$ cat src/rtl/ib_switch_up_arbiter_if.sv
// Internal Bus merge port bundle: two downstream input streams and the
// single upstream output stream. All framing/handshake signals active-low.
interface ib_switch_up_arbiter_if #(
  parameter int DATA_WIDTH = 64
);
  logic [DATA_WIDTH-1:0] IN0_DATA;
  logic                  IN0_SOP_N;
  logic                  IN0_EOP_N;
  logic                  IN0_SRC_RDY_N;
  logic                  IN0_DST_RDY_N;

  logic [DATA_WIDTH-1:0] IN1_DATA;
  logic                  IN1_SOP_N;
  logic                  IN1_EOP_N;
  logic                  IN1_SRC_RDY_N;
  logic                  IN1_DST_RDY_N;

  logic [DATA_WIDTH-1:0] OUT_DATA;
  logic                  OUT_SOP_N;
  logic                  OUT_EOP_N;
  logic                  OUT_SRC_RDY_N;
  logic                  OUT_DST_RDY_N;

  // Stream producer side: drives both inputs and the upstream ready
  modport master (
    output IN0_DATA, IN0_SOP_N, IN0_EOP_N, IN0_SRC_RDY_N,
    output IN1_DATA, IN1_SOP_N, IN1_EOP_N, IN1_SRC_RDY_N,
    output OUT_DST_RDY_N,
    input  IN0_DST_RDY_N, IN1_DST_RDY_N,
    input  OUT_DATA, OUT_SOP_N, OUT_EOP_N, OUT_SRC_RDY_N
  );

  // Arbiter side
  modport slave (
    input  IN0_DATA, IN0_SOP_N, IN0_EOP_N, IN0_SRC_RDY_N,
    input  IN1_DATA, IN1_SOP_N, IN1_EOP_N, IN1_SRC_RDY_N,
    input  OUT_DST_RDY_N,
    output IN0_DST_RDY_N, IN1_DST_RDY_N,
    output OUT_DATA, OUT_SOP_N, OUT_EOP_N, OUT_SRC_RDY_N
  );
endinterface

$ cat src/rtl/ib_switch_up_arbiter.sv
// Packet-granular round-robin merge of two IB streams onto the upstream port.
// Grant is held SOP..EOP; datapath and ready paths are purely combinational.
module ib_switch_up_arbiter #(
  parameter int DATA_WIDTH = 64,
  parameter int CNT_WIDTH  = 16
) (
  input  logic                 CLK,
  input  logic                 RESET,
  ib_switch_up_arbiter_if.slave bus,
  input  logic                 CNT_CLR,
  output logic [1:0]           GRANT,
  output logic                 BUSY,
  output logic [CNT_WIDTH-1:0] PKT_CNT0,
  output logic [CNT_WIDTH-1:0] PKT_CNT1
);

  typedef enum logic [1:0] {IDLE = 2'd0, XFER0 = 2'd1, XFER1 = 2'd2} state_t;

  state_t               state_q, state_d;
  logic                 last_q, last_d;
  logic [CNT_WIDTH-1:0] cnt0_q, cnt0_d, cnt1_q, cnt1_d;

  logic                 req0, req1;
  logic                 gvld, gsel;
  logic                 sel_src_n, sel_eop_n;
  logic                 xfer, eop_xfer;
  logic [DATA_WIDTH-1:0] out_data;

  assign req0 = !bus.IN0_SRC_RDY_N && !bus.IN0_SOP_N;
  assign req1 = !bus.IN1_SRC_RDY_N && !bus.IN1_SOP_N;

  // Grant decision: locked owner while mid-packet, else round-robin on SOP
  // requests (tie goes to the input not served last). Reset masks it so the
  // outputs are idle for as long as RESET is held.
  always_comb begin
    gvld = 1'b0;
    gsel = 1'b0;
    unique case (state_q)
      XFER0:   begin gvld = 1'b1; gsel = 1'b0; end
      XFER1:   begin gvld = 1'b1; gsel = 1'b1; end
      default: begin
        gvld = req0 || req1;
        gsel = (req0 && req1) ? !last_q : req1;
      end
    endcase
    if (RESET) gvld = 1'b0;
  end

  assign sel_src_n = gsel ? bus.IN1_SRC_RDY_N : bus.IN0_SRC_RDY_N;
  assign sel_eop_n = gsel ? bus.IN1_EOP_N     : bus.IN0_EOP_N;
  assign xfer      = gvld && !sel_src_n && !bus.OUT_DST_RDY_N;
  assign eop_xfer  = xfer && !sel_eop_n;

  // State/LAST registers
  always_ff @(posedge CLK or posedge RESET) begin
    if (RESET) begin
      state_q <= IDLE;
      last_q  <= 1'b1;
    end else begin
      state_q <= state_d;
      last_q  <= last_d;
    end
  end

  // Next state: EOP transfer releases the port, anything else locks it
  always_comb begin
    state_d = state_q;
    last_d  = last_q;
    if (gvld) begin
      if (eop_xfer) begin
        state_d = IDLE;
        last_d  = gsel;
      end else begin
        state_d = gsel ? XFER1 : XFER0;
      end
    end
  end

  // Output mux: granted input mirrors onto OUT, ready flows back to it only
  always_comb begin
    out_data          = '0;
    bus.OUT_SOP_N     = 1'b1;
    bus.OUT_EOP_N     = 1'b1;
    bus.OUT_SRC_RDY_N = 1'b1;
    bus.IN0_DST_RDY_N = 1'b1;
    bus.IN1_DST_RDY_N = 1'b1;
    GRANT             = 2'b00;
    if (gvld) begin
      if (gsel) begin
        out_data          = bus.IN1_DATA;
        bus.OUT_SOP_N     = bus.IN1_SOP_N;
        bus.OUT_EOP_N     = bus.IN1_EOP_N;
        bus.OUT_SRC_RDY_N = bus.IN1_SRC_RDY_N;
        bus.IN1_DST_RDY_N = bus.OUT_DST_RDY_N;
        GRANT             = 2'b10;
      end else begin
        out_data          = bus.IN0_DATA;
        bus.OUT_SOP_N     = bus.IN0_SOP_N;
        bus.OUT_EOP_N     = bus.IN0_EOP_N;
        bus.OUT_SRC_RDY_N = bus.IN0_SRC_RDY_N;
        bus.IN0_DST_RDY_N = bus.OUT_DST_RDY_N;
        GRANT             = 2'b01;
      end
    end
  end

  assign bus.OUT_DATA = out_data;
  assign BUSY         = (state_q != IDLE);

  // Packet counters: clear wins over a coincident EOP increment
  always_comb begin
    cnt0_d = cnt0_q;
    cnt1_d = cnt1_q;
    if (CNT_CLR) begin
      cnt0_d = '0;
      cnt1_d = '0;
    end else if (eop_xfer) begin
      if (gsel) cnt1_d = cnt1_q + CNT_WIDTH'(1);
      else      cnt0_d = cnt0_q + CNT_WIDTH'(1);
    end
  end

  // Counter registers
  always_ff @(posedge CLK or posedge RESET) begin
    if (RESET) begin
      cnt0_q <= '0;
      cnt1_q <= '0;
    end else begin
      cnt0_q <= cnt0_d;
      cnt1_q <= cnt1_d;
    end
  end

  assign PKT_CNT0 = cnt0_q;
  assign PKT_CNT1 = cnt1_q;

endmodule

$ cat src/flat_wrapper.sv
// flat-port wrapper written by rule: the top's interface ports become plain ports
module ib_switch_up_arbiter_flat 
#(
  parameter int DATA_WIDTH = 64,
  parameter int CNT_WIDTH  = 16
)
  (CLK, RESET, CNT_CLR, GRANT, BUSY, PKT_CNT0, PKT_CNT1, bus_IN0_DATA, bus_IN0_SOP_N, bus_IN0_EOP_N, bus_IN0_SRC_RDY_N, bus_IN1_DATA, bus_IN1_SOP_N, bus_IN1_EOP_N, bus_IN1_SRC_RDY_N, bus_OUT_DST_RDY_N, bus_IN0_DST_RDY_N, bus_IN1_DST_RDY_N, bus_OUT_DATA, bus_OUT_SOP_N, bus_OUT_EOP_N, bus_OUT_SRC_RDY_N);
  ib_switch_up_arbiter_if #(.DATA_WIDTH(DATA_WIDTH)) bus_i ();
  input  logic CLK;
  input  logic RESET;
  input  logic CNT_CLR;
  output logic [1:0] GRANT;
  output logic BUSY;
  output logic [CNT_WIDTH-1:0] PKT_CNT0;
  output logic [CNT_WIDTH-1:0] PKT_CNT1;
  input wire logic [$bits(bus_i.IN0_DATA)-1:0] bus_IN0_DATA;
  input wire logic [$bits(bus_i.IN0_SOP_N)-1:0] bus_IN0_SOP_N;
  input wire logic [$bits(bus_i.IN0_EOP_N)-1:0] bus_IN0_EOP_N;
  input wire logic [$bits(bus_i.IN0_SRC_RDY_N)-1:0] bus_IN0_SRC_RDY_N;
  input wire logic [$bits(bus_i.IN1_DATA)-1:0] bus_IN1_DATA;
  input wire logic [$bits(bus_i.IN1_SOP_N)-1:0] bus_IN1_SOP_N;
  input wire logic [$bits(bus_i.IN1_EOP_N)-1:0] bus_IN1_EOP_N;
  input wire logic [$bits(bus_i.IN1_SRC_RDY_N)-1:0] bus_IN1_SRC_RDY_N;
  input wire logic [$bits(bus_i.OUT_DST_RDY_N)-1:0] bus_OUT_DST_RDY_N;
  output wire logic [$bits(bus_i.IN0_DST_RDY_N)-1:0] bus_IN0_DST_RDY_N;
  output wire logic [$bits(bus_i.IN1_DST_RDY_N)-1:0] bus_IN1_DST_RDY_N;
  output wire logic [$bits(bus_i.OUT_DATA)-1:0] bus_OUT_DATA;
  output wire logic [$bits(bus_i.OUT_SOP_N)-1:0] bus_OUT_SOP_N;
  output wire logic [$bits(bus_i.OUT_EOP_N)-1:0] bus_OUT_EOP_N;
  output wire logic [$bits(bus_i.OUT_SRC_RDY_N)-1:0] bus_OUT_SRC_RDY_N;
  assign bus_i.IN0_DATA = bus_IN0_DATA;
  assign bus_i.IN0_SOP_N = bus_IN0_SOP_N;
  assign bus_i.IN0_EOP_N = bus_IN0_EOP_N;
  assign bus_i.IN0_SRC_RDY_N = bus_IN0_SRC_RDY_N;
  assign bus_i.IN1_DATA = bus_IN1_DATA;
  assign bus_i.IN1_SOP_N = bus_IN1_SOP_N;
  assign bus_i.IN1_EOP_N = bus_IN1_EOP_N;
  assign bus_i.IN1_SRC_RDY_N = bus_IN1_SRC_RDY_N;
  assign bus_i.OUT_DST_RDY_N = bus_OUT_DST_RDY_N;
  assign bus_IN0_DST_RDY_N = bus_i.IN0_DST_RDY_N;
  assign bus_IN1_DST_RDY_N = bus_i.IN1_DST_RDY_N;
  assign bus_OUT_DATA = bus_i.OUT_DATA;
  assign bus_OUT_SOP_N = bus_i.OUT_SOP_N;
  assign bus_OUT_EOP_N = bus_i.OUT_EOP_N;
  assign bus_OUT_SRC_RDY_N = bus_i.OUT_SRC_RDY_N;
  ib_switch_up_arbiter #(.DATA_WIDTH(DATA_WIDTH), .CNT_WIDTH(CNT_WIDTH)) u_core (.CLK(CLK), .RESET(RESET), .bus(bus_i), .CNT_CLR(CNT_CLR), .GRANT(GRANT), .BUSY(BUSY), .PKT_CNT0(PKT_CNT0), .PKT_CNT1(PKT_CNT1));
endmodule
$ cat config.mk
export PLATFORM = ihp-sg13g2
export DESIGN_NAME = ib_switch_up_arbiter_flat
export DESIGN_NICKNAME = d
export VERILOG_FILES = /design/src/rtl/ib_switch_up_arbiter_if.sv /design/src/rtl/ib_switch_up_arbiter.sv /design/src/flat_wrapper.sv
export SDC_FILE = /design/constraint.sdc
export NUM_CORES = 1
export LEC_CHECK = 0
export ABC_AREA = 1
export BUFFER_PORTS_ARGS = -buffer_cell sg13g2_buf_1
export CAP_MARGIN = 15
export CORE_ASPECT_RATIO = 1.25
export CORE_MARGIN = 30
export CORE_UTILIZATION = 30
export DETAILED_ROUTE_END_ITERATION = 7
export MAX_ROUTING_LAYER = Metal4
export SETUP_SLACK_MARGIN = 0.2
export SYNTH_ARGS = -nofsm -noshare
export SYNTH_HDL_FRONTEND = slang
export SYNTH_SLANG_ARGS = --single-unit
export TNS_END_PERCENT = 30
$ cat constraint.sdc
create_clock -name CLK -period 2.5 [get_ports CLK]
set_input_delay 0.5 -clock CLK [delete_from_list [all_inputs] [get_ports CLK]]
set_output_delay 0.5 -clock CLK [all_outputs]
set_load 0.02 [all_outputs]
$ cat ihp-sg13g2_excerpts/config.mk
# From ihp-sg13g2/config.mk (excerpt)
# A value set with ?= is a default, which the design's own settings replace.
export DONT_USE_CELLS += \
sg13g2_lgcp_1 \
sg13g2_sighold \
sg13g2_slgcp_1 \
sg13g2_dfrbp_2
export CORE_MARGIN ?= 17.5
export PLACE_DENSITY ?= 0.65
export MIN_ROUTING_LAYER    ?= Metal2
export MAX_ROUTING_LAYER    ?= Metal5
$ cat ihp-sg13g2_excerpts/tech.lef
# From ihp-sg13g2/lef/sg13g2_tech.lef (excerpt)
LAYER Metal2
  TYPE ROUTING ;
  DIRECTION VERTICAL ;
  PITCH 0.48 ;
  WIDTH 0.20 ;
END Metal2
LAYER Metal3
  TYPE ROUTING ;
  DIRECTION HORIZONTAL ;
  PITCH 0.42 ;
  WIDTH 0.20 ;
END Metal3
LAYER Metal4
  TYPE ROUTING ;
  DIRECTION VERTICAL ;
  PITCH 0.48 ;
  WIDTH 0.20 ;
END Metal4
LAYER Metal5
  TYPE ROUTING ;
  DIRECTION HORIZONTAL ;
  PITCH 0.42 ;
  WIDTH 0.20 ;
END Metal5
# From ihp-sg13g2/lef/sg13g2_stdcell.lef (excerpt)
SITE CoreSite
  CLASS CORE ;
  SIZE 0.48 BY 3.78 ;
END CoreSite
$ cat ihp-sg13g2_excerpts/setRC.tcl
# From ihp-sg13g2/setRC.tcl (excerpt)
# kohm/um and pF/um, for estimates until the routed wires are extracted.
set_layer_rc -layer Metal2 -resistance 2.53519E-03 -capacitance 1.69121E-04
set_layer_rc -layer Metal3 -resistance 1.54329E-03 -capacitance 1.82832E-04
set_layer_rc -layer Metal4 -resistance 6.31424E-04 -capacitance 1.66454E-04
set_layer_rc -layer Metal5 -resistance 6.84051E-04 -capacitance 8.57431E-05
set_wire_rc -signal -resistance 2.07259E-03 -capacitance 1.73072E-04
set_wire_rc -clock -resistance 2.48603E-03 -capacitance 1.44812E-04
$ cat ihp-sg13g2_excerpts/cells.lib
/* Parts of the Liberty data used for synthesis and timing (excerpt, values as in the source).
   Cells: for some kinds of gate, the type with the most instances after synthesis (run 1). Some
   cells of the worst setup path after synthesis (run 1) are included. Delay tables are given for
   some arcs of that path. Other cells, attributes and tables are omitted. */
/* ihp-sg13g2/lib/sg13g2_stdcell_typ_1p20V_25C.lib */
library (sg13g2_stdcell_typ_1p20V_25C) {
  delay_model : table_lookup;
  capacitive_load_unit (1,pf);
  leakage_power_unit : "1pW";
  time_unit : "1ns";
  voltage_unit : "1V";
  nom_temperature : 25;
  nom_voltage : 1.2;
  operating_conditions (sg13g2_stdcell_typ_1p20V_25C) {
    process : 1;
    temperature : 25;
    voltage : 1.2;
  }
  lu_table_template (TIMING_DELAY_7x7ds1) {
    variable_1 : input_net_transition;
    variable_2 : total_output_net_capacitance;
  }
  cell (sg13g2_dfrbpq_1) {
    area : 48.9888;
    cell_leakage_power : 510.516;
    pin (Q) {
      direction : "output";
      function : "IQ";
    }
    pin (CLK) {
      direction : "input";
      capacitance : 0.00276968;
    }
    pin (D) {
      direction : "input";
      capacitance : 0.00141962;
    }
    pin (RESET_B) {
      direction : "input";
      capacitance : 0.00508666;
    }
    ff (IQ,IQN) {
      clear : "RESET_B'";
      clocked_on : "CLK";
      next_state : "D";
    }
  }
  cell (sg13g2_inv_1) {
    area : 5.4432;
    cell_leakage_power : 63.0032;
    pin (Y) {
      direction : "output";
      function : "!(A)";
    }
    pin (A) {
      direction : "input";
      capacitance : 0.00286745;
    }
  }
  cell (sg13g2_nand2_1) {
    area : 7.2576;
    cell_leakage_power : 81.2456;
    pin (Y) {
      direction : "output";
      function : "!(A*B)";
      timing () {
        related_pin : "A";
        timing_sense : negative_unate;
        timing_type : combinational;
        cell_fall (TIMING_DELAY_7x7ds1) {
          index_1 ("0.0186, 0.0966, 0.174, 0.3294, 0.6408, 1.263, 2.5074");
          index_2 ("0.001, 0.0234, 0.039, 0.0648, 0.108, 0.18, 0.3");
          values ( \
            "0.0301493, 0.124142, 0.187883, 0.29313, 0.469409, 0.762919, 1.25192", \
            "0.0529312, 0.165599, 0.230177, 0.335584, 0.511926, 0.805905, 1.2946", \
            "0.0657727, 0.201198, 0.27019, 0.377409, 0.55381, 0.84744, 1.33675", \
            "0.083334, 0.257155, 0.338092, 0.455491, 0.636576, 0.930417, 1.41947", \
            "0.108238, 0.339725, 0.442995, 0.58445, 0.789091, 1.09727, 1.58804", \
            "0.142924, 0.458353, 0.594399, 0.778627, 1.03151, 1.38982, 1.91688", \
            "0.191579, 0.617376, 0.80621, 1.05328, 1.38733, 1.84044, 2.47157" \
          );
        }
      }
    }
    pin (A) {
      direction : "input";
      capacitance : 0.00288593;
    }
    pin (B) {
      direction : "input";
      capacitance : 0.00297812;
    }
  }
  cell (sg13g2_nor2_2) {
    area : 10.8864;
    pin (Y) {
      direction : "output";
      function : "!(A+B)";
      timing () {
        related_pin : "B";
        timing_sense : negative_unate;
        timing_type : combinational;
        cell_fall (TIMING_DELAY_7x7ds1) {
          index_1 ("0.0186, 0.0966, 0.174, 0.3294, 0.6408, 1.263, 2.5074");
          index_2 ("0.001, 0.0234, 0.039, 0.0648, 0.108, 0.18, 0.3");
          values ( \
            "0.0197571, 0.0476104, 0.0650549, 0.0937577, 0.141823, 0.221673, 0.354802", \
            "0.0386333, 0.0870498, 0.10944, 0.141944, 0.191559, 0.271936, 0.405015", \
            "0.0485818, 0.112864, 0.141504, 0.180362, 0.23623, 0.320312, 0.454285", \
            "0.060578, 0.150354, 0.188545, 0.239802, 0.308881, 0.40617, 0.549165", \
            "0.0757694, 0.202549, 0.257308, 0.327136, 0.420615, 0.5438, 0.714947", \
            "0.0931214, 0.270547, 0.349765, 0.451501, 0.580804, 0.751288, 0.973879", \
            "0.108972, 0.352664, 0.46555, 0.612956, 0.803258, 1.04346, 1.35258" \
          );
        }
      }
    }
    pin (A) {
      direction : "input";
      capacitance : 0.00580332;
    }
    pin (B) {
      direction : "input";
      capacitance : 0.00560432;
    }
  }
  cell (sg13g2_o21ai_1) {
    area : 9.072;
    cell_leakage_power : 126.64;
    pin (Y) {
      direction : "output";
      function : "!((A1+A2)*B1)";
      timing () {
        related_pin : "A2";
        timing_sense : negative_unate;
        timing_type : combinational;
        cell_rise (TIMING_DELAY_7x7ds1) {
          index_1 ("0.0186, 0.0966, 0.174, 0.3294, 0.6408, 1.263, 2.5074");
          index_2 ("0.001, 0.0234, 0.039, 0.0648, 0.108, 0.18, 0.3");
          values ( \
            "0.0584838, 0.216364, 0.323736, 0.501108, 0.797254, 1.29094, 2.11355", \
            "0.0878974, 0.251992, 0.359716, 0.537206, 0.834034, 1.32767, 2.1505", \
            "0.108542, 0.286795, 0.394957, 0.572486, 0.869307, 1.3633, 2.186", \
            "0.138326, 0.351492, 0.466028, 0.646014, 0.942668, 1.43697, 2.25916", \
            "0.182284, 0.454787, 0.590403, 0.787454, 1.09313, 1.58775, 2.4096", \
            "0.246029, 0.602823, 0.773941, 1.01491, 1.36082, 1.8818, 2.7062", \
            "0.341258, 0.812032, 1.03885, 1.34698, 1.78162, 2.39048, 3.28783" \
          );
        }
      }
    }
    pin (A1) {
      direction : "input";
      capacitance : 0.00337155;
    }
    pin (A2) {
      direction : "input";
      capacitance : 0.0033406;
    }
    pin (B1) {
      direction : "input";
      capacitance : 0.00320963;
    }
  }
}
### Word level (Yosys, flattened, before mapping)

Index checks and enable logic that the tools add are counted.

| storage, ports and cells | value |
|---|---|
| register bits after elaboration | 35 |
| latch bits | 0 |
| memory bits (writable) | 0 |
| ROM bits | 0 |
| bits of input ports | 138 |
| output and inout port bits | 104 |
| word-level logic and storage cells | 56 |
| memories | 0 |

| operators by class | value |
|---|---|
| add/sub/neg operators | 2 |
| multipliers | 0 |
| divide/modulo/power cells | 0 |
| order comparisons | 0 |
| equal/unequal tests | 3 |
| shift-type cells | 0 |
| multiplexer cells | 25 |
| bitwise operators | 0 |
| reduce and logical (&&, ||, !) cells | 22 |

Operators by type and width:

| kind | number |
|---|---|
| 64-bit 2-to-1 mux | 2 |
| 16-bit 2-to-1 mux | 6 |
| 16-bit by 1-bit adder with 16-bit output (second input constant) | 2 |
| 1-bit 2-to-1 mux | 13 |
| 1-bit zero test | 8 |
| 1-bit logical AND | 6 |
| 2-bit 2-to-1 mux | 3 |
| 2-bit AND reduction | 3 |
| 2-bit nonzero test | 3 |
| 2-bit by 1-bit equality test with 1-bit output (second input constant) | 1 |
| 2-bit equality test (second input constant) | 1 |
| 2-bit != test (second input constant) | 1 |
| 1-bit case mux with 2 select lines | 1 |
| 2-bit OR reduction | 1 |
| 1-bit logical OR | 1 |

### Longest topological paths before layout

Gate-level depths: netlist (run 1).

| depth | value |
|---|---|
| word-level depth | 12 |
| mapped depth | 14 |
| mapped depth without buffers | 13 |

### Worst setup path after synthesis (run 1)

Ideal clock, no wire load.

| timing path | value |
|---|---|
| path type | input port to output port |
| start point | in bus_IN1_SOP_N |
| end point | out bus_OUT_DATA[10] |
| arrival time | 1.354 ns |
| data required time | 2.000 ns |
| slack | 0.646 ns |
| cell stages on the path | 9 |
| path buffers | 2 |
| cell sequence | inv_2 -> nand2_1 -> nand2_1 -> nor2_2 -> nor2_2 -> nand2_1 -> buf_1 -> buf_1 -> o21ai_1 |

| on the way | value |
|---|---|
| cells in the longest elaborated chain, start to end | 7 |
| elaborated cells on any way between the ends | 10 |
| those cells by class | 6 x mux; 4 x reduce/logical |

Ends and longest elaborated chain:

| item | line | text |
|---|---|---|
| start, declared | flat_wrapper.sv:21 | `input wire logic [$bits(bus_i.IN1_SOP_N)-1:0] bus_IN1_SOP_N;` |
| 1-bit zero test (*) | ib_switch_up_arbiter.sv:30 | `assign req1 = !bus.IN1_SRC_RDY_N && !bus.IN1_SOP_N;` |
| 1-bit logical AND (*) | ib_switch_up_arbiter.sv:30 |  |
| 1-bit logical AND | ib_switch_up_arbiter.sv:43 | `gsel = (req0 && req1) ? !last_q : req1;` |
| 1-bit 2-to-1 mux | ib_switch_up_arbiter.sv:43 |  |
| 1-bit case mux with 2 select lines | ib_switch_up_arbiter.sv:38 | `unique case (state_q)` |
| 64-bit 2-to-1 mux | ib_switch_up_arbiter.sv:89 | `if (gsel) begin` |
| 64-bit 2-to-1 mux (*) | ib_switch_up_arbiter.sv:88 | `if (gvld) begin` |
| end, declared | flat_wrapper.sv:27 | `output wire logic [$bits(bus_i.OUT_DATA)-1:0] bus_OUT_DATA;` |

Every way passes the cells marked *; elsewhere a longest branch is shown, timed or not.

### Worst setup path in the final report (run 1)

| timing path | value |
|---|---|
| start point | in bus_IN1_SOP_N |
| end point | out bus_OUT_DATA[54] |

The elaborated chain is that of the path after synthesis.

### Cells and area after synthesis (run 1), for the excerpt's cell types

Cells by type:

| cell | number | total area (µm²) |
|---|---|---|
| nand2_1 | 135 | 979.8 |
| inv_1 | 98 | 533.4 |
| o21ai_1 | 83 | 753.0 |
| dfrbpq_1 | 35 | 1714.6 |
| nor2_2 | 5 | 54.4 |
| types not in the excerpt (23) | 138 | 1329.9 |
| all cells | 494 | 5365.1 |

### Worst setup path after synthesis (run 1), arc by arc

Ideal clock, no wire load.

| launch | value |
|---|---|
| path type | input port to output port |
| input arrival | 0.5000 ns |

Arc by arc:

| cell | arc | edge in and out | input transition (ns) | load (pF) | cell delay (ns) | arrival at the output (ns) |
|---|---|---|---|---|---|---|
| inv_2 | A->Y | fall->rise | 0.0000 | 0.0063 | 0.0210 | 0.5210 |
| nand2_1 | B->Y | rise->fall | 0.0169 | 0.0083 | 0.0648 | 0.5858 |
| nand2_1 | A->Y | fall->rise | 0.0580 | 0.0058 | 0.0493 | 0.6351 |
| nor2_2 | B->Y | rise->fall | 0.0410 | 0.0055 | 0.0319 | 0.6670 |
| nor2_2 | B->Y | fall->rise | 0.0226 | 0.0215 | 0.0951 | 0.7621 |
| nand2_1 | A->Y | rise->fall | 0.1054 | 0.0050 | 0.0752 | 0.8373 |
| buf_1 | A->X | fall->fall | 0.0561 | 0.0260 | 0.1302 | 0.9675 |
| buf_1 | A->X | fall->fall | 0.0879 | 0.0315 | 0.1565 | 1.1240 |
| o21ai_1 | A2->Y | fall->rise | 0.1045 | 0.0200 | 0.2304 | 1.3544 |

| at the end point | value |
|---|---|
| arrival time | 1.3544 ns |
| data required time | 2.0000 ns |
| slack | 0.6456 ns |

==> results of run 1 <==
layout by cell type (no fill, tap or decap):
cell,Yosys,layout
dfrbpq_1,35,35
nor2_1,16,16
o21ai_1,83,83
or3_1,1,1
buf_1,16,267
a21oi_2,1,1
nor3_1,6,6
buf_4,1,2
inv_1,98,103
nor2b_1,2,2
nor3_2,2,2
a21oi_1,14,14
buf_2,3,6
and2_2,0,1
nand4_1,4,4
nand3_1,32,32
buf_8,1,10
nor4_1,1,1
a22oi_1,1,1
inv_8,2,2
nand3b_1,5,5
inv_2,5,5
nor2_2,5,5
nand2_2,9,10
inv_4,1,1
nand2b_1,13,13
nand2_1,135,134
through the flow:
step	hold slack [ns]	power, uW	std cells	instance area, um2	util, %
floorplan	0.2703	1285	494	5365	-
global placement	0.2877	1621	748	7183	40.93
detailed placement	0.2943	1620	748	7183	40.93
CTS	0.3048	2057	762	7423	42.30
global route	0.3227	2156	762	7428	42.33
finish	0.2988	2050	762	7428	42.33
flip-flops by register name, indices dropped and copies added, names as in the netlist:
signal	count
u_core.state_q	2
u_core.PKT_CNT1	16
u_core.last_q	1
u_core.PKT_CNT0	16
kinds of logic after synthesis:
logic type / Yosys count / share of synthesized area [%]
DFF: 35 / 31.96
AOI/OAI and AO/OA: 99 / 16.87
and+or+nand+nor: 232 / 35.44
buffers and inverters: 128 / 15.73
routing by layer:
layer,GRT usage [%],up-vias,wire [um]
Metal5,-,-,0
Metal4,0,0,65
Metal3,13.33,29,11660
Metal2,13.97,1645,8662
Metal1,-,2089,-
cell type report:
type                       count  area share (%)
inverter                     106           8.305
timing repair buffer         276           27.53
multi-input combinational    331           37.86
clock buffer                   9           2.858
sequential                    35           23.08
clock inverter                 5          0.3664
worst min path at each step:
stage	startpoint	endpoint	slack [ns]	cells after the start
final	u_core.PKT_CNT1[12]	u_core.PKT_CNT1[12]	0.30	2
after global placement	u_core.last_q	u_core.last_q	0.29	2
after detailed placement	u_core.PKT_CNT0[14]	u_core.PKT_CNT0[14]	0.29	2
after floorplan	u_core.last_q	u_core.last_q	0.27	2
after CTS	u_core.PKT_CNT1[12]	u_core.PKT_CNT1[12]	0.30	2
after global routing	u_core.PKT_CNT0[14]	u_core.PKT_CNT0[14]	0.32	2
cells in the mapped netlist:
cell type  count  share of area [%]
nor2_1        16                2.2
inv_4          1               0.20
nand2_1      135                 18
nor3_1         6                1.0
a21oi_1       14                2.4
inv_2          5               0.68
dfrbpq_1      35                 32
nor2_2         5                1.0
a21oi_2        1               0.27
o21ai_1       83                 14
a22oi_1        1               0.20
nand2_2        9                1.8
buf_2          3               0.51
and2_1         1               0.17
buf_16         1               0.85
nor4_1         1               0.20
nand3_1       32                5.4
buf_8          1               0.44
buf_1         16                2.2
inv_1         98                9.9
nor2b_1        2               0.34
inv_8          2               0.68
buf_4          1               0.27
nand2b_1      13                2.2
nand3b_1       5                1.2
nand4_1        4               0.81
or3_1          1               0.24
nor3_2         2               0.61
power by group:
part	total [uW]	internal, uW	switching (uW)
sequential	800	786	14.2
combinational	820	251	569
clock	429	270	159
total	2050	1310	742
worst max-delay path, delay by kind of cell:
kind	cells	cell delay, ns
AND/OR/NAND/NOR	6	0.57
buffers and inverters	5	0.53
AO/OA/AOI/OAI	1	0.05
what timing repair did:
| item | in CTS | in global routing |
|---|---|---|
| setup endpoints to repair | 0 | 26 |
| setup buffers | 0 | 0 |
| gates resized for setup | 0 | 2 |
==> reports/qor.csv, run 1 <==
metric,value,unit
Buffers on Ports,241,
RSZ-0062 raised after global routing,no,
sequential share of the synthesized area,31.96,%
Setup crit end kind,primary output,
share of layout cells above drive strength 1,5.906,%
Slew @ Worst Pin,0.3137,ns
post-route ant nets,0,
die width,179.6,um
Slew Limit Headroom,87.49,%
warnings from Yosys,1,
# rows,39,
Fin. Hold Viols,0,
CP startpoint kind,input pin,
Setup TNS,0,ns
Syn Inst Count,494,
area grow syn2layout,38.45,%
fmax,463.4,MHz
Setup Viol. Count Final,0,
WL/cell,26.76,um
Mean Syn Cell Area,10.86,um2
minimum clock period after layout,2.158,ns
Clock Root Buffer,buf_8,
Sequential Area,0.001715,mm2
"Slowest-stage cell, CP",and2_2,
CP startpoint,bus_IN1_SOP_N,
area occupied by multi-input gates,0.002812,mm2
CP max FO,8,
Post-DP HPWL,18090,um
RD Place Congestion,0.8093,
global route overflow,0,
type of the worst setup path,input pin to primary output,
H-tree levels,3,
Worst R2R Path Depth,13,
Detailed Route WL,20390,um
Max Slew Vio Count,0,
Bufs on Longest Clock Path,2,
vias in the first global route,3816,
Sink Count,35,
Lkg Pwr,0.6478,uW
first-pass GRT wire length,27820,um
# Taps,0,
die footprint,0.03763,mm2
ant diodes,0,
Core ar.,0.01755,mm2
worst setup path end,bus_OUT_DATA[54],
Synth Net Count,632,
R2R Path End,u_core.PKT_CNT1[4],
r2r startpoint,u_core.state_q[0],
First-pass DRT Iterations,4,
worst hold path class,flop to flop,
initial antenna violation count,0,
PD cells,276.0,mW/mm2
Worst-path clk slew,0.03,ns
max-fanout violation count,0,
crit-path max cell delay,0.20,ns
io pins,242,
Worst Path Required,2.00,ns
largest net degree at the start of global routing,9,
Total GRT Usage,9.411,%
"Clk Latency, worst-skew pair",0.17,ns
DRC Markers,0,
setup ws final,0.3421,ns
Final Skew,0.002212,ns
Die Y,209.5,um
total CTS buffers,9,
routed vias/inst,4.938,
via count,3763,
synthesized flop and latch total,35,
critical path cell sequence,buf_1 -> inv_2 -> nand2_1 -> nand2_1 -> nor2_2 -> nor2_2 -> and2_2 -> buf_8 -> buf_1 -> nand2_1 -> o21ai_1 -> buf_1,
period utilization,86.31,%
Initial Util,30.57,%
initial DRC count,236,
CTS Hold Bufs,0,
Max Cap Violations,0,
pre-CTS setup slack,0.2878,ns
CTS tree,done,
Nets,897,
Worst R2R Setup Slack,0.85,ns
"Cell Area, Synth",0.005365,mm2
Filler cells,1208,
Yosys cell types,28,
status,completed,
Critical Path AT,1.66,ns
Worst VDD drop,3.838,mV
(Power assumes the default switching activity.)
==> run 2: changes to the inputs <==
CORE_UTILIZATION = 25   (was 30)
==> reports/qor.csv, run 2 (same netlist as run 1, synthesis figures left out) <==
metric,value,unit,change
status,completed,,unchanged
H-tree levels,3,,unchanged
CP max FO,7,,was 8
Worst R2R Setup Slack,0.90,ns,was 0.85 ns
CTS Hold Bufs,0,,unchanged
Buffers on Ports,241,,unchanged
period utilization,88.32,%,was 86.31%
initial antenna violation count,0,,unchanged
Worst VDD drop,4.093,mV,was 3.838 mV
final hold slack,0.2915,ns,was 0.2988 ns
Lkg Pwr,0.8845,uW,was 0.6478 uW
first-pass GRT wire length,28810,um,"was 27,820 um"
vias in the first global route,3776,,"was 3,816"
Critical Path AT,1.71,ns,was 1.66 ns
Max Cap Violations,0,,unchanged
die footprint,0.04275,mm2,was 0.03763 mm2
Fin. Hold Viols,0,,unchanged
area grow syn2layout,38.32,%,was 38.45%
crit-path max cell delay,0.19,ns,was 0.20 ns
Worst Path Required,2.00,ns,about the same
Nets,900,,was 897
Setup TNS,0,ns,unchanged
RD Place Congestion,0.8286,,was 0.8093
Clock Root Buffer,buf_8,,unchanged
pre-CTS setup slack,0.2795,ns,was 0.2878 ns
post-route ant nets,0,,unchanged
R2R Path End,u_core.PKT_CNT0[11],,was u_core.PKT_CNT1[4]
worst hold endpoint,u_core.last_q,,was u_core.PKT_CNT1[12]
DRT Metal2 WL,9010,um,was 8662 um
CP startpoint kind,input pin,,unchanged
Metal4 Routed Length,332,um,was 65 um
final core occ,34.97,%,was 42.33%
initial DRC count,171,,was 236
Max Slew Vio Count,0,,unchanged
Worst R2R Path Depth,11,,was 13
Post-DP HPWL,18540,um,"was 18,090 um"
CP startpoint,bus_IN1_SRC_RDY_N,,was bus_IN1_SOP_N
via count,3801,,"was 3,763"
Core ar.,0.02122,mm2,was 0.01755 mm2
WL/cell,27.40,um,was 26.76 um
RSZ-0062 raised after global routing,yes,,was no
share of layout cells above drive strength 1,5.359,%,was 5.906%
Setup Viol. Count Final,0,,unchanged
worst hold path class,flop to flop,,unchanged
"Buf+Inv Stages, Crit Path",5,,unchanged
# Taps,0,,unchanged
fmax,452.9,MHz,was 463.4 MHz
Final Skew,0.003401,ns,was 0.002212 ns
Filler cells,1462,,"was 1,208"
Total GRT Usage,8.638,%,was 9.411%
total CTS buffers,9,,unchanged
hold wc startpoint,u_core.last_q,,was u_core.PKT_CNT1[12]
hold depth,2,,unchanged
r2r startpoint,u_core.state_q[0],,unchanged
routed vias/inst,4.969,,was 4.938
io pins,242,,unchanged
critical path cell sequence,buf_1 -> inv_2 -> nand2_1 -> nand2_1 -> nor2_2 -> nor2_2 -> nand2_1 -> buf_4 -> buf_1 -> o21ai_1 -> buf_1,,was buf_1 -> inv_2 -> nand2_1 -> nand2_1 -> nor2_2 -> nor2_2 -> and2_2 -> buf_8 -> buf_1 -> nand2_1 -> o21ai_1 -> buf_1
ant diodes,0,,unchanged
"Slowest-stage cell, CP",nand2_1,,was and2_2
largest net degree at the start of global routing,9,,unchanged
# rows,43,,was 39
Sink Count,35,,unchanged
max-fanout violation count,0,,unchanged
DRC Markers,0,,unchanged
type of the worst setup path,input pin to primary output,,unchanged
setup ws final,0.2919,ns,was 0.3421 ns
Slew Limit Headroom,88.06,%,was 87.49%
"commonest non-fill, non-tap cells in the layout","buf_1, nand2_1, inv_1, o21ai_1, dfrbpq_1",,unchanged
Worst-path clk slew,0.03,ns,about the same
CTS tree,done,,unchanged
global route overflow,0,,unchanged
First-pass DRT Iterations,4,,unchanged
"Clk Latency, worst-skew pair",0.18,ns,was 0.17 ns
minimum clock period after layout,2.208,ns,was 2.158 ns
Initial Util,25.28,%,was 30.57%
Bufs on Longest Clock Path,2,,unchanged
Die Y,223.8,um,was 209.5 um
Setup crit end kind,primary output,,unchanged
PD cells,277.0,mW/mm2,was 276.0 mW/mm2
Metal3 wire len,11620,um,"was 11,660 um"
area occupied by multi-input gates,0.002807,mm2,was 0.002812 mm2
CP top delay family,buffers and inverters,,was simple AND/OR/NAND/NOR gates
die width,191.0,um,was 179.6 um
Sequential Area,0.001715,mm2,unchanged
Detailed Route WL,20960,um,"was 20,390 um"
Slew @ Worst Pin,0.2993,ns,was 0.3137 ns
"most common cell after layout, fill and taps aside",buf_1,,unchanged
## run 2: cell count changes in the layout (fill, tap and decap cells not counted), sizes merged
cell and change:
buf +3
## run 2: layout make-up
class	count	share of cell area [%]
flip-flops and latches	35	23.11
clock inverters	5	0.3667
repair buffers	279	27.53
clock buffers	9	2.861
inverters	106	8.313
multi-input cells	331	37.82
## run 2: worst max path at each step
stage / endpoint / slack [ns] / cells past startpoint
2_1_floorplan: bus_OUT_DATA[10] / 0.65 / 9
3_3_place_gp: bus_OUT_DATA[31] / 0.30 / 12
3_5_place_dp: bus_OUT_DATA[31] / 0.28 / 12
4_1_cts: bus_OUT_DATA[31] / 0.27 / 12
5_1_grt: bus_OUT_DATA[55] / 0.18 / 11
6_report: bus_OUT_DATA[55] / 0.29 / 11
## run 2: timing repair
item / CTS / global route
endpoints found under the setup margin: 0 / 24
setup buffers: 0 / 0
gates resized for setup: 0 / 4
## run 2: power breakdown
| part | internal (uW) | switching (uW) |
|---|---|---|
| logic | 247 | 566 |
| clock network | 270 | 172 |
| registers | 786 | 13.3 |
## run 2: tightest hold or removal path, stage by stage (launching register included)
cell and delay (ns):
dfrbpq_1 0.16, inv_1 0.04, a21oi_1 0.05
## run 2: metal layers
metal	up-vias	global-route usage, %	share of wire, %
Metal5	-	-	0
Metal4	0	0	1.6
Metal3	44	11.83	55
Metal2	1663	13.23	43
Metal1	2094	-	-
## run 2: stage by stage
step / total power (uW) / std cells / cell area (um2)
6_report: 2055 / 765 / 7421
5_1_grt: 2155 / 765 / 7421
4_1_cts: 2067 / 765 / 7414
3_5_place_dp: 1620 / 751 / 7174
3_3_place_gp: 1619 / 751 / 7174
2_1_floorplan: 1285 / 494 / 5365
==> run 3: changes to the inputs <==
SETUP_SLACK_MARGIN = 0.5   (was 0.2)
==> reports/qor.csv, run 3 (same netlist as run 1, synthesis figures left out) <==
metric,value,unit,change
Post-DP HPWL,18540,um,unchanged
Setup TNS,0,ns,unchanged
worst hold path class,flop to flop,,unchanged
r2r startpoint,u_core.state_q[0],,unchanged
CTS tree,done,,unchanged
Worst VDD drop,4.593,mV,was 4.093 mV
Total GRT Usage,8.741,%,was 8.638%
PD cells,282.5,mW/mm2,was 277.0 mW/mm2
CP max FO,7,,unchanged
switch share,35.44,%,was 36.57%
Clock Root Buffer,buf_8,,unchanged
"most common cell after layout, fill and taps aside",buf_1,,unchanged
share of layout cells above drive strength 1,14.08,%,was 5.359%
internal power,1441,uW,was 1303 uW
area occupied by multi-input gates,0.002838,mm2,was 0.002807 mm2
Filler cells,1425,,"was 1,462"
Finished Layout Cells,781,,was 765
DRT Metal2 WL,9577,um,was 9010 um
Net Sw Power,791.3,uW,was 751.6 uW
type of the worst setup path,input pin to primary output,,unchanged
"Clk Latency, worst-skew pair",0.17,ns,was 0.18 ns
Metal4 Routed Length,280,um,was 332 um
Final Skew,0.003602,ns,was 0.003401 ns
setup ws final,0.5217,ns,was 0.2919 ns
Lkg Pwr,0.8677,uW,was 0.8845 uW
Slew @ Worst Pin,0.2962,ns,was 0.2993 ns
minimum clock period after layout,1.978,ns,was 2.208 ns
Slew Limit Headroom,88.19,%,was 88.06%
total CTS buffers,9,,unchanged
# rows,43,,unchanged
Fin. Hold Viols,0,,unchanged
Sink Count,35,,unchanged
placed inst area,0.007174,mm2,unchanged
Worst Path Required,2.00,ns,about the same
global route overflow,0,,unchanged
DP Cell Count,751,,unchanged
Nets,916,,was 900
via count,3920,,"was 3,801"
WL/cell,27.64,um,was 27.40 um
Critical Path AT,1.48,ns,was 1.71 ns
Buffers on Ports,241,,unchanged
die footprint,0.04275,mm2,unchanged
Core ar.,0.02122,mm2,unchanged
CP startpoint,bus_IN1_SRC_RDY_N,,unchanged
Max Cap Violations,0,,unchanged
CTS Hold Bufs,0,,unchanged
Worst-path clk slew,0.03,ns,about the same
vias in the first global route,3801,,"was 3,776"
Comb power frac,44.5,%,was 39.6%
Metal3 wire len,11730,um,"was 11,620 um"
First-pass DRT Iterations,4,,unchanged
period utilization,79.13,%,was 88.32%
H-tree levels,3,,unchanged
die width,191.0,um,unchanged
# Taps,0,,unchanged
Detailed Route WL,21590,um,"was 20,960 um"
Sequential Area,0.001715,mm2,unchanged
Max Slew Vio Count,0,,unchanged
pre-CTS setup slack,0.2795,ns,unchanged
largest net degree at the start of global routing,9,,unchanged
Setup Viol. Count Final,0,,unchanged
first-pass GRT wire length,29200,um,"was 28,810 um"
Finished Cell Area,0.007904,mm2,was 0.007421 mm2
Flop pwr share,35.8,%,was 38.9%
fmax,505.5,MHz,was 452.9 MHz
Initial Util,25.28,%,unchanged
Bufs on Longest Clock Path,2,,unchanged
status,completed,,unchanged
ant diodes,0,,unchanged
initial antenna violation count,0,,unchanged
"commonest non-fill, non-tap cells in the layout","buf_1, nand2_1, inv_1, o21ai_1, buf_2",,"was buf_1, nand2_1, inv_1, o21ai_1, dfrbpq_1"
Clock power frac,19.7,%,was 21.6%
max-fanout violation count,0,,unchanged
CP startpoint kind,input pin,,unchanged
RSZ-0062 raised after global routing,yes,,unchanged
Setup crit end kind,primary output,,unchanged
Die Y,223.8,um,unchanged
area grow syn2layout,47.31,%,was 38.32%
RD Place Congestion,0.8286,,unchanged
post-route ant nets,0,,unchanged
DRC Markers,0,,unchanged
hold wc startpoint,u_core.last_q,,unchanged
routed vias/inst,5.019,,was 4.969
io pins,242,,unchanged
initial DRC count,192,,was 171
[run 3: cell count changes in the layout (fill, tap and decap cells not counted), moves of 3 or more]
cell / delta
buf_2: +46
buf_1: -44
buf_8: +9
nand2_1: -8
nand2_2: +8
buf_4: +3
[run 3: critical path: stages]
cell	delay, ns
buf_2	0.07
inv_2	0.04
nand2_2	0.05
nand2_1	0.05
nor2_2	0.04
nor2_2	0.09
nand2_2	0.13
buf_8	0.12
buf_2	0.10
o21ai_1	0.11
buf_1	0.17
[run 3: final timing paths]
kind                                        to  slack [ns]  cells past startpoint
setup / recovery              bus_OUT_DATA[40]        0.52                     11
hold / removal                   u_core.last_q        0.29                      2
setup reg to reg            u_core.PKT_CNT1[2]        0.88                     12
hold reg to reg                  u_core.last_q        0.29                      2
max in group asynchronous  u_core.PKT_CNT1[10]        1.49                      3
min in group asynchronous  u_core.PKT_CNT0[11]        0.70                      2
[run 3: timing repair]
action,CTS,global route
gates resized for setup,38,60
endpoints found under the setup margin,66,70
pin swaps,6,10
setup buffers,4,12
[run 3: per-layer routing]
metal / vias to the layer above / global-route usage, % / part of all wire, %
Metal3: 59 / 11.90 / 54
Metal5: - / - / 0
Metal2: 1731 / 13.49 / 44
Metal4: 0 / 0 / 1.3
Metal1: 2130 / - / -
[run 3: cell type report]
cell class	instances	area share, %
inverter	106	7.897
timing repair buffer	295	31.47
sequential	35	21.69
multi-input combinational	331	35.90
clock buffer	9	2.686
clock inverter	5	0.3444
[run 3: metrics by stage]
step	util [%]	hold WS, ns	power (uW)
floorplan	-	0.2703	1285
global placement	33.81	0.2874	1619
detailed placement	33.81	0.2897	1620
CTS	35.60	0.2986	2120
global route	37.24	0.3108	2327
finish	37.24	0.2914	2233
[run 3: power groups by stage]
stage | registers, uW | logic, uW | clock network, uW
after floorplan | 806 | 478 | 0
after global placement | 806 | 813 | 0
after detailed placement | 806 | 814 | 0
after CTS | 799 | 868 | 453
after global routing | 800 | 1060 | 470
final | 799 | 994 | 439
